## src/rtl/uart_pkg.sv

```systemverilog
// uart_pkg: shared UART receive-state encoding and 8N1 frame constants
package uart_pkg;
  typedef enum logic [1:0] {IDLE, START, DATA, STOP} rx_state_t;
  localparam int CLKS_PER_BIT_DEF = 434;
  localparam int DATA_BITS = 8;
  localparam int STOP_BITS = 1;
endpackage

```

## src/rtl/uart_rx_byte.sv

```systemverilog
// uart_rx_byte: 8N1 UART byte receiver with 2-FF synchronizer and one-cycle valid/frame-error pulses
module uart_rx_byte
  import uart_pkg::*;
#(
  parameter int CLKS_PER_BIT = CLKS_PER_BIT_DEF
) (
  input  logic       CLK,
  input  logic       rst,
  input  logic       rx,
  input  logic       en,
  output logic [7:0] rx_byte,
  output logic       rx_valid,
  output logic       rx_ferr,
  output logic       busy
);
  localparam int CW = $clog2(CLKS_PER_BIT);
  localparam int BW = $clog2(DATA_BITS);
  localparam logic [CW-1:0] FULL = CW'(CLKS_PER_BIT - 1);
  localparam logic [CW-1:0] HALF = CW'(CLKS_PER_BIT / 2 - 1);
  rx_state_t state_q, state_d;
  logic sync_q, rx_s_q;
  logic [CW-1:0] baud_q, baud_d;
  logic [BW-1:0] bit_q, bit_d;
  logic [7:0] shift_q, shift_d;
  logic busy_q, busy_d;
  always_ff @(posedge CLK) begin
    if (rst) begin
      sync_q  <= 1'b1;
      rx_s_q  <= 1'b1;
      state_q <= IDLE;
      baud_q  <= '0;
      bit_q   <= '0;
      shift_q <= '0;
      busy_q  <= 1'b0;
    end else begin
      sync_q  <= rx;
      rx_s_q  <= sync_q;
      state_q <= state_d;
      baud_q  <= baud_d;
      bit_q   <= bit_d;
      shift_q <= shift_d;
      busy_q  <= busy_d;
    end
  end
  always_comb begin
    state_d  = state_q;
    baud_d   = baud_q + 1'b1;
    bit_d    = bit_q;
    shift_d  = shift_q;
    busy_d   = busy_q;
    rx_valid = 1'b0;
    rx_ferr  = 1'b0;
    case (state_q)
      IDLE: begin
        baud_d = '0;
        if (!rx_s_q && en) begin
          state_d = START;
          busy_d  = 1'b1;
        end
      end
      START: if (baud_q == HALF) begin
        baud_d  = '0;
        bit_d   = '0;
        state_d = rx_s_q ? IDLE : DATA;
        busy_d  = !rx_s_q;
      end
      DATA: if (baud_q == FULL) begin
        baud_d  = '0;
        shift_d = {rx_s_q, shift_q[7:1]};
        bit_d   = bit_q + 1'b1;
        state_d = (bit_q == BW'(DATA_BITS - 1)) ? STOP : DATA;
      end
      STOP: if (baud_q == FULL) begin
        baud_d   = '0;
        state_d  = IDLE;
        busy_d   = 1'b0;
        rx_valid = rx_s_q;
        rx_ferr  = !rx_s_q;
      end
      default: state_d = IDLE;
    endcase
  end
  assign rx_byte = shift_q;
  assign busy    = busy_q;
endmodule

```

## src/rtl/uart_memloader.sv

```systemverilog
// uart_memloader: fills a word-addressed memory from a UART byte stream, little-endian 32-bit words
module uart_memloader
  import uart_pkg::*;
#(
  parameter int CLKS_PER_BIT = CLKS_PER_BIT_DEF,
  parameter int ADDR_W       = 10,
  parameter int NUM_WORDS    = 1024
) (
  input  logic              CLK,
  input  logic              rst,
  input  logic              RX,
  output logic [ADDR_W-1:0] con_addr,
  output logic [31:0]       con_wr_data,
  output logic              con_wr_en,
  output logic              busy,
  output logic              done,
  output logic              frame_err
);
  logic [7:0] rx_byte;
  logic rx_valid, rx_ferr, take, last;
  logic [1:0] bcnt_q, bcnt_d;
  logic [23:0] buf_q, buf_d;
  logic [ADDR_W:0] wcnt_q, wcnt_d;
  logic [ADDR_W-1:0] addr_q, addr_d;
  logic [31:0] data_q, data_d;
  logic wr_q, wr_d, done_q, done_d, ferr_q, ferr_d;
  uart_rx_byte #(.CLKS_PER_BIT(CLKS_PER_BIT)) u_rx (
    .CLK      (CLK),
    .rst      (rst),
    .rx       (RX),
    .en       (!done_q),
    .rx_byte  (rx_byte),
    .rx_valid (rx_valid),
    .rx_ferr  (rx_ferr),
    .busy     (busy)
  );
  always_ff @(posedge CLK) begin
    if (rst) begin
      bcnt_q <= '0;
      buf_q  <= '0;
      wcnt_q <= '0;
      addr_q <= '0;
      data_q <= '0;
      wr_q   <= 1'b0;
      done_q <= 1'b0;
      ferr_q <= 1'b0;
    end else begin
      bcnt_q <= bcnt_d;
      buf_q  <= buf_d;
      wcnt_q <= wcnt_d;
      addr_q <= addr_d;
      data_q <= data_d;
      wr_q   <= wr_d;
      done_q <= done_d;
      ferr_q <= ferr_d;
    end
  end
  always_comb begin
    take   = rx_valid && !done_q;
    last   = take && (bcnt_q == 2'd3);
    bcnt_d = take ? bcnt_q + 1'b1 : bcnt_q;
    buf_d  = buf_q;
    if (take && !last) buf_d[{bcnt_q, 3'b000} +: 8] = rx_byte;
    addr_d = last ? wcnt_q[ADDR_W-1:0] : addr_q;
    data_d = last ? {rx_byte, buf_q} : data_q;
    wr_d   = last;
    wcnt_d = wr_q ? wcnt_q + 1'b1 : wcnt_q;
    done_d = done_q | (wr_q && (wcnt_q == (ADDR_W + 1)'(NUM_WORDS - 1)));
    ferr_d = ferr_q | rx_ferr;
  end
  assign con_addr    = addr_q;
  assign con_wr_data = data_q;
  assign con_wr_en   = wr_q;
  assign done        = done_q;
  assign frame_err   = ferr_q;
endmodule

```

## config.mk

```make
export PLATFORM = ihp-sg13g2
export DESIGN_NAME = uart_memloader
export DESIGN_NICKNAME = d
export VERILOG_FILES = /design/src/rtl/uart_pkg.sv /design/src/rtl/uart_rx_byte.sv /design/src/rtl/uart_memloader.sv
export SDC_FILE = /design/constraint.sdc
export NUM_CORES = 1
export LEC_CHECK = 0
export BUFFER_PORTS_ARGS = -buffer_cell sg13g2_buf_4
export CAP_MARGIN = 30
export CELL_PAD_IN_SITES_DETAIL_PLACEMENT = 1
export CELL_PAD_IN_SITES_GLOBAL_PLACEMENT = 1
export CORE_UTILIZATION = 51
export CTS_CLUSTER_SIZE = 4
export DETAILED_ROUTE_END_ITERATION = 10
export PLACE_DENSITY_LB_ADDON = 0.1
export SLEW_MARGIN = 20
export SYNTH_ARGS = -nofsm -noshare
export SYNTH_HDL_FRONTEND = slang
export SYNTH_SLANG_ARGS = --single-unit
export TNS_END_PERCENT = 30
```

## constraint.sdc

```tcl
create_clock -name CLK -period 2.4 [get_ports CLK]
set_clock_uncertainty 0.2 [all_clocks]
set_input_delay 0 -clock CLK [delete_from_list [all_inputs] [get_ports CLK]]
set_output_delay 0 -clock CLK [all_outputs]
set_load 0.05 [all_outputs]
```

==> summary.txt, run 1 <==
Drt
  – Via count: 3660
  – DR top layer: Metal4
  – DRC violations left: 0
  – First-pass detailed-route iteration total: 4
  – Metal3 WL post-DR: 5750 um
  – DR WL/cell: 22.4 um
  – Metal2 WL: just over 9000 um
  – Metal4 wire length: 110 um
  – Vias per inst: 5.38
  – Routed wire length: between 15000 and 20000 um
  – Initial DRC count: 241
  – Number of routed nets with antenna violations: 0

Outcome
  – Status: complete, but fails checks
  – Failing checks: max-fanout violations

Critical path
  – Endpoint type of the worst setup path: flop
  – Worst Path Arrival: 2.04 ns
  – CP Class: flop to flop
  – Worst setup SP type: flop
  – CP max FO: 8
  – Req. time, crit path: 2.41 ns

Clock network
  – Clock tree buffer depth: 2
  – Htree depth: 4
  – Clock sinks: 107
  – CTS tree: built
  – Clock root cell: buf_4
  – Gates resized, CTS repair: 0
  – Clock slew at reported path FFs: 0.04 ns
  – Worst skew pair latency: approximately 0.34 ns
  – Total CTS buffers: 17

Timing
  – Unrepaired setup endpoints after global routing: no
  – Worst slew pin tran: 0.528 ns
  – Fin crit period: 2.03 ns
  – Final hold vios: 0
  – Max-fanout violation count: 1
  – FMAX: 492 MHz
  – Final setup violation count: 0
  – Total negative slack: 0 ns
  – Worst setup margin: 0.367 ns
  – Hold WS: 0.0844 ns
  – Relative slew slack: 78.9%
  – Final period util: 84.7%
  – Max-slew violations: 0

Floorplanning
  – Core Area: 16700 sq um
  – Cell Rows: 34
  – Die ar.: roughly 27000 sq um
  – Initial Utilization: 52.1%
  – Die Ht: roughly 170 um
  – Die X: 166 um
  – I/O pins: between 40 and 50
  – Tap cells: 0

Cells and area
  – # nets final: 680
  – Fraction of layout instances using a drive strength above 1: 10.1%
  – Diode count: 0
  – Design Area, Final: 10600 sq um
  – Layout area overhead: 22.0%

Yosys
  – Ys flop type: dfrbpq_1
  – Register area share after synthesis: 60.2%
  – Netlist cell types: 28
  – Flops & latches, synth: around 110
  – Commonest cells post-synth: nand2_1 (145), dfrbpq_1 (107), a21oi_1 (78)
  – Post-Synthesis Cells: a little under 500
  – Top cells by area, synth: dfrbpq_1 (60%), nand2_1 (12%), a21oi_1 (8.1%), nor2_1 (2.1%), mux2_1 (1.7%)
  – Post-Syn Area per Cell: 17.7 sq um
  – YS warnings: 1
  – Area share of the largest cell type after synthesis: 60.2%
  – Leading area contributor after synthesis: dfrbpq_1
  – Most common cell in the netlist: nand2_1
  – Mapped Area: approximately 8700 sq um

Power and ir drop
  – Tot Pwr: 3.40 mW
  – Peak supply drop: 2900 uV
  – Power density over the cells: 320 nW/um^2
  – Lkg Pwr: approximately 360 nW

Global route
  – Initial antenna violation count: 0
  – First-pass GRT wire length: ~25000 um
  – Vias in the first global route: 3888
  – All-Layer GR Usage: about 7.9%
  – Aggregate global routing overflow: 0
  – Largest net degree at the start of global routing: 17

Placement
  – DP Area: 10200 sq um
  – Detailed Place HPWL: 11800 um
  – Final Wtd Congestion: 0.472
  – Port-buffer cells: 48
  – Setup WS pre-CTS: between 0.4 and 0.5 ns

Min path
  – HP Class: flop to flop

Job
  – Maxcap violations: 0
stage by stage:
step	cells	utilization, %
floorplan	598	-
global placement	655	60.8
detailed placement	655	60.8
CTS	680	63.6
global route	680	63.6
finish	680	63.6
flip-flops by register name, summed over array words and instances (netlist names), 3 cells and up:
name and count:
con_wr_data 32, buf_q 24, wcnt_q 11, con_addr 10, u_rx.baud_q 9, u_rx.rx_byte 8, u_rx.bit_q 3
final timing paths:
kind                        from     endpoint  slack [ns]  depth (start not counted)
setup / recovery  u_rx.baud_q[4]  con_addr[4]        0.37                          7
hold / removal       u_rx.sync_q  u_rx.rx_s_q        0.08                          1
hold reg to reg      u_rx.sync_q  u_rx.rx_s_q        0.08                          1
setup reg to reg  u_rx.baud_q[4]  con_addr[4]        0.37                          7
worst max-delay path, cell delays in order (launching register included):
cell and delay (ns):
dfrbpq_1 0.24, nand3b_1 0.26, nor4_1 0.43, nand4_1 0.26, buf_1 0.18, buf_1 0.19
nand2_1 0.07, a21oi_1 0.07
cells in the final DEF, fill, tap and decap left out, drive strengths merged:
cell and count:
dlygate4sd3 3, a21oi 78, nor2 25, nand3 11, nand2b 10, and4 2
inv 14, dfrbpq 107, tiehi 107, nor4 10, xnor2 9, nand3b 2
or3 1, a21o 1, buf 101, and2 8, nand2 145, or4 2
o21ai 9, and3 1, or2 5, xor2 9, nor3 4, mux2 8
nand4 8
power by group:
part / switching (mW) / internal [mW] / total (mW)
combinational: 0.0438 / 0.0127 / 0.0566
sequential: 0.00194 / 2.41 / 2.41
clock: 0.420 / 0.509 / 0.930
total: 0.466 / 2.93 / 3.40
layout make-up:
class	count	area (sq um)
clock inverters	5	27.2
repair buffers	87	1010
inverters	9	49.0
flip-flops and latches	107	5240
clock buffers	17	392
multi-input cells	348	3140
fillers	1102	6090
tie cells	107	777
timing repair:
item | CTS | global route
hold buffers | 3 | 0
hold endpoints to repair | 41 | 0
setup buffers | 0 | 0
per-layer routing:
metal   global-route usage [%]  vias up
Metal1                       -     1994
Metal2                    22.4     1630
Metal3                    10.5       36
Metal4                       0        0
Metal5                       0        -
kinds of logic after synthesis:
kind of cell / share of synthesized area (%)
xor+xnor: 3.00
flops: 60.2
compound gates: 9.21
buf+inv: 3.75
simple gates: 22.1
other cells: 0.0833
mux: 1.67
(Power assumes the default switching activity.)
==> inputs of run 2 (changes only) <==
--- a/config.mk
+++ b/config.mk
@@ -5,11 +5,12 @@
 export SDC_FILE = /design/constraint.sdc
 export NUM_CORES = 1
 export LEC_CHECK = 0
+export ABC_AREA = 1
 export BUFFER_PORTS_ARGS = -buffer_cell sg13g2_buf_4
 export CAP_MARGIN = 30
 export CELL_PAD_IN_SITES_DETAIL_PLACEMENT = 1
 export CELL_PAD_IN_SITES_GLOBAL_PLACEMENT = 1
-export CORE_UTILIZATION = 51
+export CORE_UTILIZATION = 43
 export CTS_CLUSTER_SIZE = 4
 export DETAILED_ROUTE_END_ITERATION = 10
 export PLACE_DENSITY_LB_ADDON = 0.1
==> constraint.sdc (replaced) <==
create_clock -name CLK -period 1.8 [get_ports CLK]
set_clock_uncertainty 0.2 [all_clocks]
set_input_delay 0 -clock CLK [delete_from_list [all_inputs] [get_ports CLK]]
set_output_delay 0 -clock CLK [all_outputs]
set_load 0.05 [all_outputs]
==> summary.txt, run 2 <==
Placement
  – DP Area: 10800 sq um
  – Final Wtd Congestion: 0.455
  – Placed cells: 721
  – Detailed Place HPWL: roughly 13000 um
  – Port-buffer cells: 48

Clock network
  – Htree depth: 4
  – Post-CTS Setup Repair Bufs: 0
  – Clock sinks: 107
  – Hold buffers post-CTS: 3
  – Worst skew pair latency: 0.30 ns
  – Gates resized, CTS repair: 0
  – Total CTS buffers: 17
  – Clock tree buffer depth: 2
  – CTS tree: built
  – Clock root cell: buf_8
  – Clock slew at reported path FFs: 0.03 ns

Drt
  – DRC violations left: 0
  – DR WL/cell: 22.9 um
  – Metal2 WL: approximately 9900 um
  – Routed wire length: 17100 um
  – First-pass detailed-route iteration total: 4
  – Via count: 4188
  – Vias per inst: 5.61
  – Initial DRC count: 153
  – Metal4 wire length: 147 um
  – Metal3 WL post-DR: 7020 um
  – Number of routed nets with antenna violations: 0

Timing
  – Relative slew slack: 87.1%
  – FMAX: ~600 MHz
  – Final hold vios: 0
  – Total negative slack: 0 ns
  – Unrepaired setup endpoints after global routing: no
  – Max-fanout violation count: 1
  – Final setup violation count: 0
  – Max-slew violations: 0
  – Fin crit period: 1.62 ns
  – Worst slew pin tran: 0.322 ns
  – Final period util: 90.0%

Critical path
  – Worst setup SP type: flop
  – CP Class: flop to flop
  – Endpoint type of the worst setup path: flop
  – Req. time, crit path: around 1.8 ns
  – CP max FO: 8
  – Worst Path Arrival: 1.59 ns

Global route
  – Largest net degree at the start of global routing: 17
  – Vias in the first global route: between 4k and 5k
  – Aggregate global routing overflow: 0
  – All-Layer GR Usage: 7.22%
  – First-pass GRT wire length: between 20000 and 30000 um
  – Initial antenna violation count: 0

Floorplanning
  – Initial Utilization: between 40% and 50%
  – Die X: 183 um
  – Cell Rows: 38
  – Tap cells: 0
  – Die Ht: 183 um
  – Core Area: 21200 sq um
  – Die ar.: 33700 sq um
  – I/O pins: 49

Yosys
  – Commonest cells post-synth: dfrbpq_1 (107), a21oi_1 (80), nand4_1 (65)
  – Register area share after synthesis: 55.3%
  – Ys flop type: dfrbpq_1
  – Area share of the largest cell type after synthesis: 55.3%
  – Mapped Area: 9480 sq um
  – Post-Synthesis Cells: 550
  – Post-Syn Area per Cell: 17.2 sq um
  – Most common cell in the netlist: dfrbpq_1
  – Top cells by area, synth: dfrbpq_1 (55%), a21oi_1 (7.7%), nand4_1 (7.5%), nand2_2 (4.9%), nand2_1 (3.8%)
  – YS warnings: 1
  – Flops & latches, synth: between 100 and 150
  – Netlist cell types: 29
  – Leading area contributor after synthesis: dfrbpq_1

Cells and area
  – Max reg flops: 32
  – Layout area overhead: 22.4%
  – Final Non-Filler Cells: between 700 and 800
  – Diode count: 0
  – Fraction of layout instances using a drive strength above 1: between 15 and 20%
  – Most frequent cells in the layout: dfrbpq_1 (107), tiehi (107), a21oi_1 (80)
  – # nets final: 746
  – Design Area, Final: 11600 sq um
  – Fill count: 1430
  – Layout Utilization: between 50 and 60%

Power and ir drop
  – Sw Ratio: 16.2%
  – Combinational share of power: 4.7%
  – P_sw: 0.903 mW
  – Power density over the cells: between 400 and 500 nW/um^2
  – Seq pwr share: approximately three fifths
  – Power Internal: between 4 and 5 mW
  – Clk pwr share: between 30% and 40%
  – Peak supply drop: approximately 15000 uV
  – Lkg Pwr: roughly 590 nW

Outcome
  – Failing checks: max-fanout violations
  – Status: complete, but fails checks

Job
  – Maxcap violations: 0

Min path
  – HP Class: input pin to flop
==> run 2: changes by cell type after synthesis, sizes merged, moves of 14 or more <==
cell	change
nor3	+23
nand4	+57
inv	+32
nor2	+27
nand2	-53
buf	+14
==> run 2: worst max-delay path, cell delays in order (launching register included) <==
cell and delay (ns):
dfrbpq_1 0.27, inv_2 0.06, nor4_2 0.25, buf_4 0.20
buf_1 0.12, buf_2 0.15, nand4_1 0.14, a21oi_1 0.10
==> run 2: cells by family after synthesis <==
group / synth area share, %
buffers and inverters: 9.11
DFF: 55.3
xor gates and xnor gates: 0.306
and+or+nand+nor: 26.1
other: 0.0765
AOI/OAI and AO/OA: 9.13
==> run 2: layout make-up <==
class | count | area, sq um | share of cell area [%]
clock inverters | 5 | 27.2 | 0.235
inverters | 41 | 241 | 2.08
multi-input cells | 360 | 3370 | 29.0
tie cells | 107 | 777 | 6.69
clock buffers | 17 | 749 | 6.46
repair buffers | 109 | 1200 | 10.3
flip-flops and latches | 107 | 5240 | 45.2
==> run 2: final timing paths <==
kind	from	to	slack, ns	cells past startpoint
max reg2reg	u_rx.state_q[0]	con_wr_data[4]	0.18	7
min	rst	u_rx.busy	0.04	3
min reg2reg	u_rx.sync_q	u_rx.rx_s_q	0.07	1
max	u_rx.state_q[0]	con_wr_data[4]	0.18	7
==> run 2: stage by stage <==
stage               power [mW]  worst slack [ns]  hold slack [ns]
finish                    5.58             0.180           0.0358
global route              5.75          0.000340           0.0277
CTS                       5.62             0.157           0.0291
detailed placement        3.57             0.168          -0.0297
global placement          3.56             0.201          -0.0366
floorplan                 3.52             0.450           -0.103
==> run 2: power groups by stage <==
stage	sequential [mW]	combinational [mW]	clock [mW]
global placement	3.32	0.245	0
floorplan	3.31	0.215	0
global route	3.29	0.299	2.16
CTS	3.29	0.256	2.08
detailed placement	3.32	0.251	0
finish	3.29	0.260	2.03
==> run 2: metal layers <==
metal   share of wire, %  track usage, %
Metal5                 0               0
Metal3                41            10.5
Metal4              0.86               0
Metal2                58            19.4
==> inputs of run 3 (changes only) <==
--- a/config.mk
+++ b/config.mk
@@ -10,7 +10,8 @@
 export CAP_MARGIN = 30
 export CELL_PAD_IN_SITES_DETAIL_PLACEMENT = 1
 export CELL_PAD_IN_SITES_GLOBAL_PLACEMENT = 1
-export CORE_UTILIZATION = 43
+export CORE_UTILIZATION = 44
+export CTS_BUF_LIST = sg13g2_buf_4
 export CTS_CLUSTER_SIZE = 4
 export DETAILED_ROUTE_END_ITERATION = 10
 export PLACE_DENSITY_LB_ADDON = 0.1
==> summary.txt, run 3 (synthesized netlist as in run 2, its figures left out) <==
Timing
  – Final setup violation count: 0
  – Worst setup margin: roughly 0.17 ns
  – Hold WS: 0.0472 ns
  – Final hold vios: 0
  – Unrepaired setup endpoints after global routing: no
  – Final period util: 90.5%
  – Max-slew violations: 0
  – Worst slew pin tran: 0.234 ns
  – Max-fanout violation count: 1
  – FMAX: 614 MHz
  – Relative slew slack: 90.7%
  – Fin crit period: 1.63 ns
  – Total negative slack: 0 ns

Placement
  – Final Wtd Congestion: around 0.47
  – Detailed Place HPWL: 13000 um
  – Port-buffer cells: 48
  – Placed cells: 718
  – Setup WS pre-CTS: 0.00969 ns
  – DP Area: 10800 sq um

Global route
  – All-Layer GR Usage: 7.29%
  – Aggregate global routing overflow: 0
  – Vias in the first global route: between 4k and 5k
  – Initial antenna violation count: 0
  – First-pass GRT wire length: 28400 um
  – Largest net degree at the start of global routing: 17

Critical path
  – WP buf/inv: 4
  – Worst path top cell family by delay: buffers and inverters
  – Req. time, crit path: 1.78 ns
  – Crit path largest cell delay: between 0.2 and 0.3 ns
  – CP max FO: 8
  – Worst Path Arrival: 1.61 ns
  – Endpoint type of the worst setup path: flop
  – Cell Chain, Critical Path: inv_2 -> nor4_2 -> buf_8 -> nand3_1 -> buf_2 -> buf_1 -> nand2_2 -> a21oi_1
  – Slowest cell on the critical path: dfrbpq_1
  – Worst setup SP type: flop
  – CP Class: flop to flop

Outcome
  – Status: complete, but fails checks
  – Failing checks: max-fanout violations

Cells and area
  – Fraction of layout instances using a drive strength above 1: a little under a fifth
  – Layout Utilization: a little over half
  – Max reg flops: 32
  – Diode count: 0
  – Most frequent cells in the layout: dfrbpq_1 (107), tiehi (107), a21oi_1 (80)
  – # nets final: 746
  – Layout area overhead: 17.6%
  – Final Non-Filler Cells: 746
  – Design Area, Final: 11100 sq um

Floorplanning
  – Initial Utilization: 45.1%
  – Die ar.: between 30000 and 40000 sq um
  – I/O pins: approximately 50
  – Cell Rows: 38
  – Die Ht: 182 um
  – Core Area: 21000 sq um
  – Die X: 182 um
  – Tap cells: 0

Clock network
  – Gates resized, CTS repair: 0
  – Htree depth: 4
  – Clock sinks: ~110
  – Clock root cell: buf_4
  – CTS tree: built
  – Total CTS buffers: 17
  – Worst skew pair latency: 0.30 ns
  – Clock tree buffer depth: 2
  – Clock slew at reported path FFs: 0.05 ns

Drt
  – Initial DRC count: around 220
  – Number of routed nets with antenna violations: 0
  – Routed wire length: roughly 17000 um
  – Via count: roughly 4.2k
  – First-pass detailed-route iteration total: 4
  – Vias per inst: 5.58
  – DR WL/cell: around 23 um
  – DRC violations left: 0

Power and ir drop
  – Lkg Pwr: 593 nW
  – Peak supply drop: 6290 uV
  – Power density over the cells: 395 nW/um^2
  – Tot Pwr: 4.40 mW

Min path
  – HP Class: input pin to flop

Job
  – Maxcap violations: 0
-- run 3: report_power, final --
group          switching, mW  internal (mW)
sequential            0.0309           3.24
clock                  0.510          0.354
combinational          0.184         0.0787
-- run 3: path summary, 6_finish.rpt --
| kind | slack (ns) | from | end | depth (start not counted) |
|---|---|---|---|---|
| worst min-delay path | 0.05 | rst | buf_q[17] | 3 |
| worst min register to register | 0.10 | u_rx.sync_q | u_rx.rx_s_q | 1 |
| worst max-delay path | 0.17 | u_rx.state_q[1] | con_wr_data[9] | 8 |
| worst max register to register | 0.17 | u_rx.state_q[1] | con_wr_data[9] | 8 |
-- run 3: area by class of cell --
class / count / area, sq um
clock inverter: 5 / 27.2
fill: 1441 / 9880
sequential: 107 / 5240
multi-input combinational: 360 / 3370
inverter: 41 / 241
clock buffer: 17 / 247
tie: 107 / 777
timing repair buffer: 109 / 1250
-- run 3: what timing repair did --
action | 4_1_cts | 5_1_grt
setup buffers | 3 | 0
hold buffers | 3 | 0
endpoints found under the hold margin | 55 | 0
endpoints found under the setup margin | 16 | 0
-- run 3: per-layer routing --
| layer | vias to the layer above | track usage [%] | wire length, um |
|---|---|---|---|
| Metal3 | 52 | 10.8 | 6990 |
| Metal1 | 2250 | - | - |
| Metal2 | 1861 | 19.3 | 9750 |
| Metal5 | - | 0 | 0 |
| Metal4 | 0 | 0 | 244 |
-- run 3: worst min-delay path, cell delays in order --
cell,delay (ns)
dlygate4sd3_1,0.35
buf_4,0.12
nor3_1,0.05
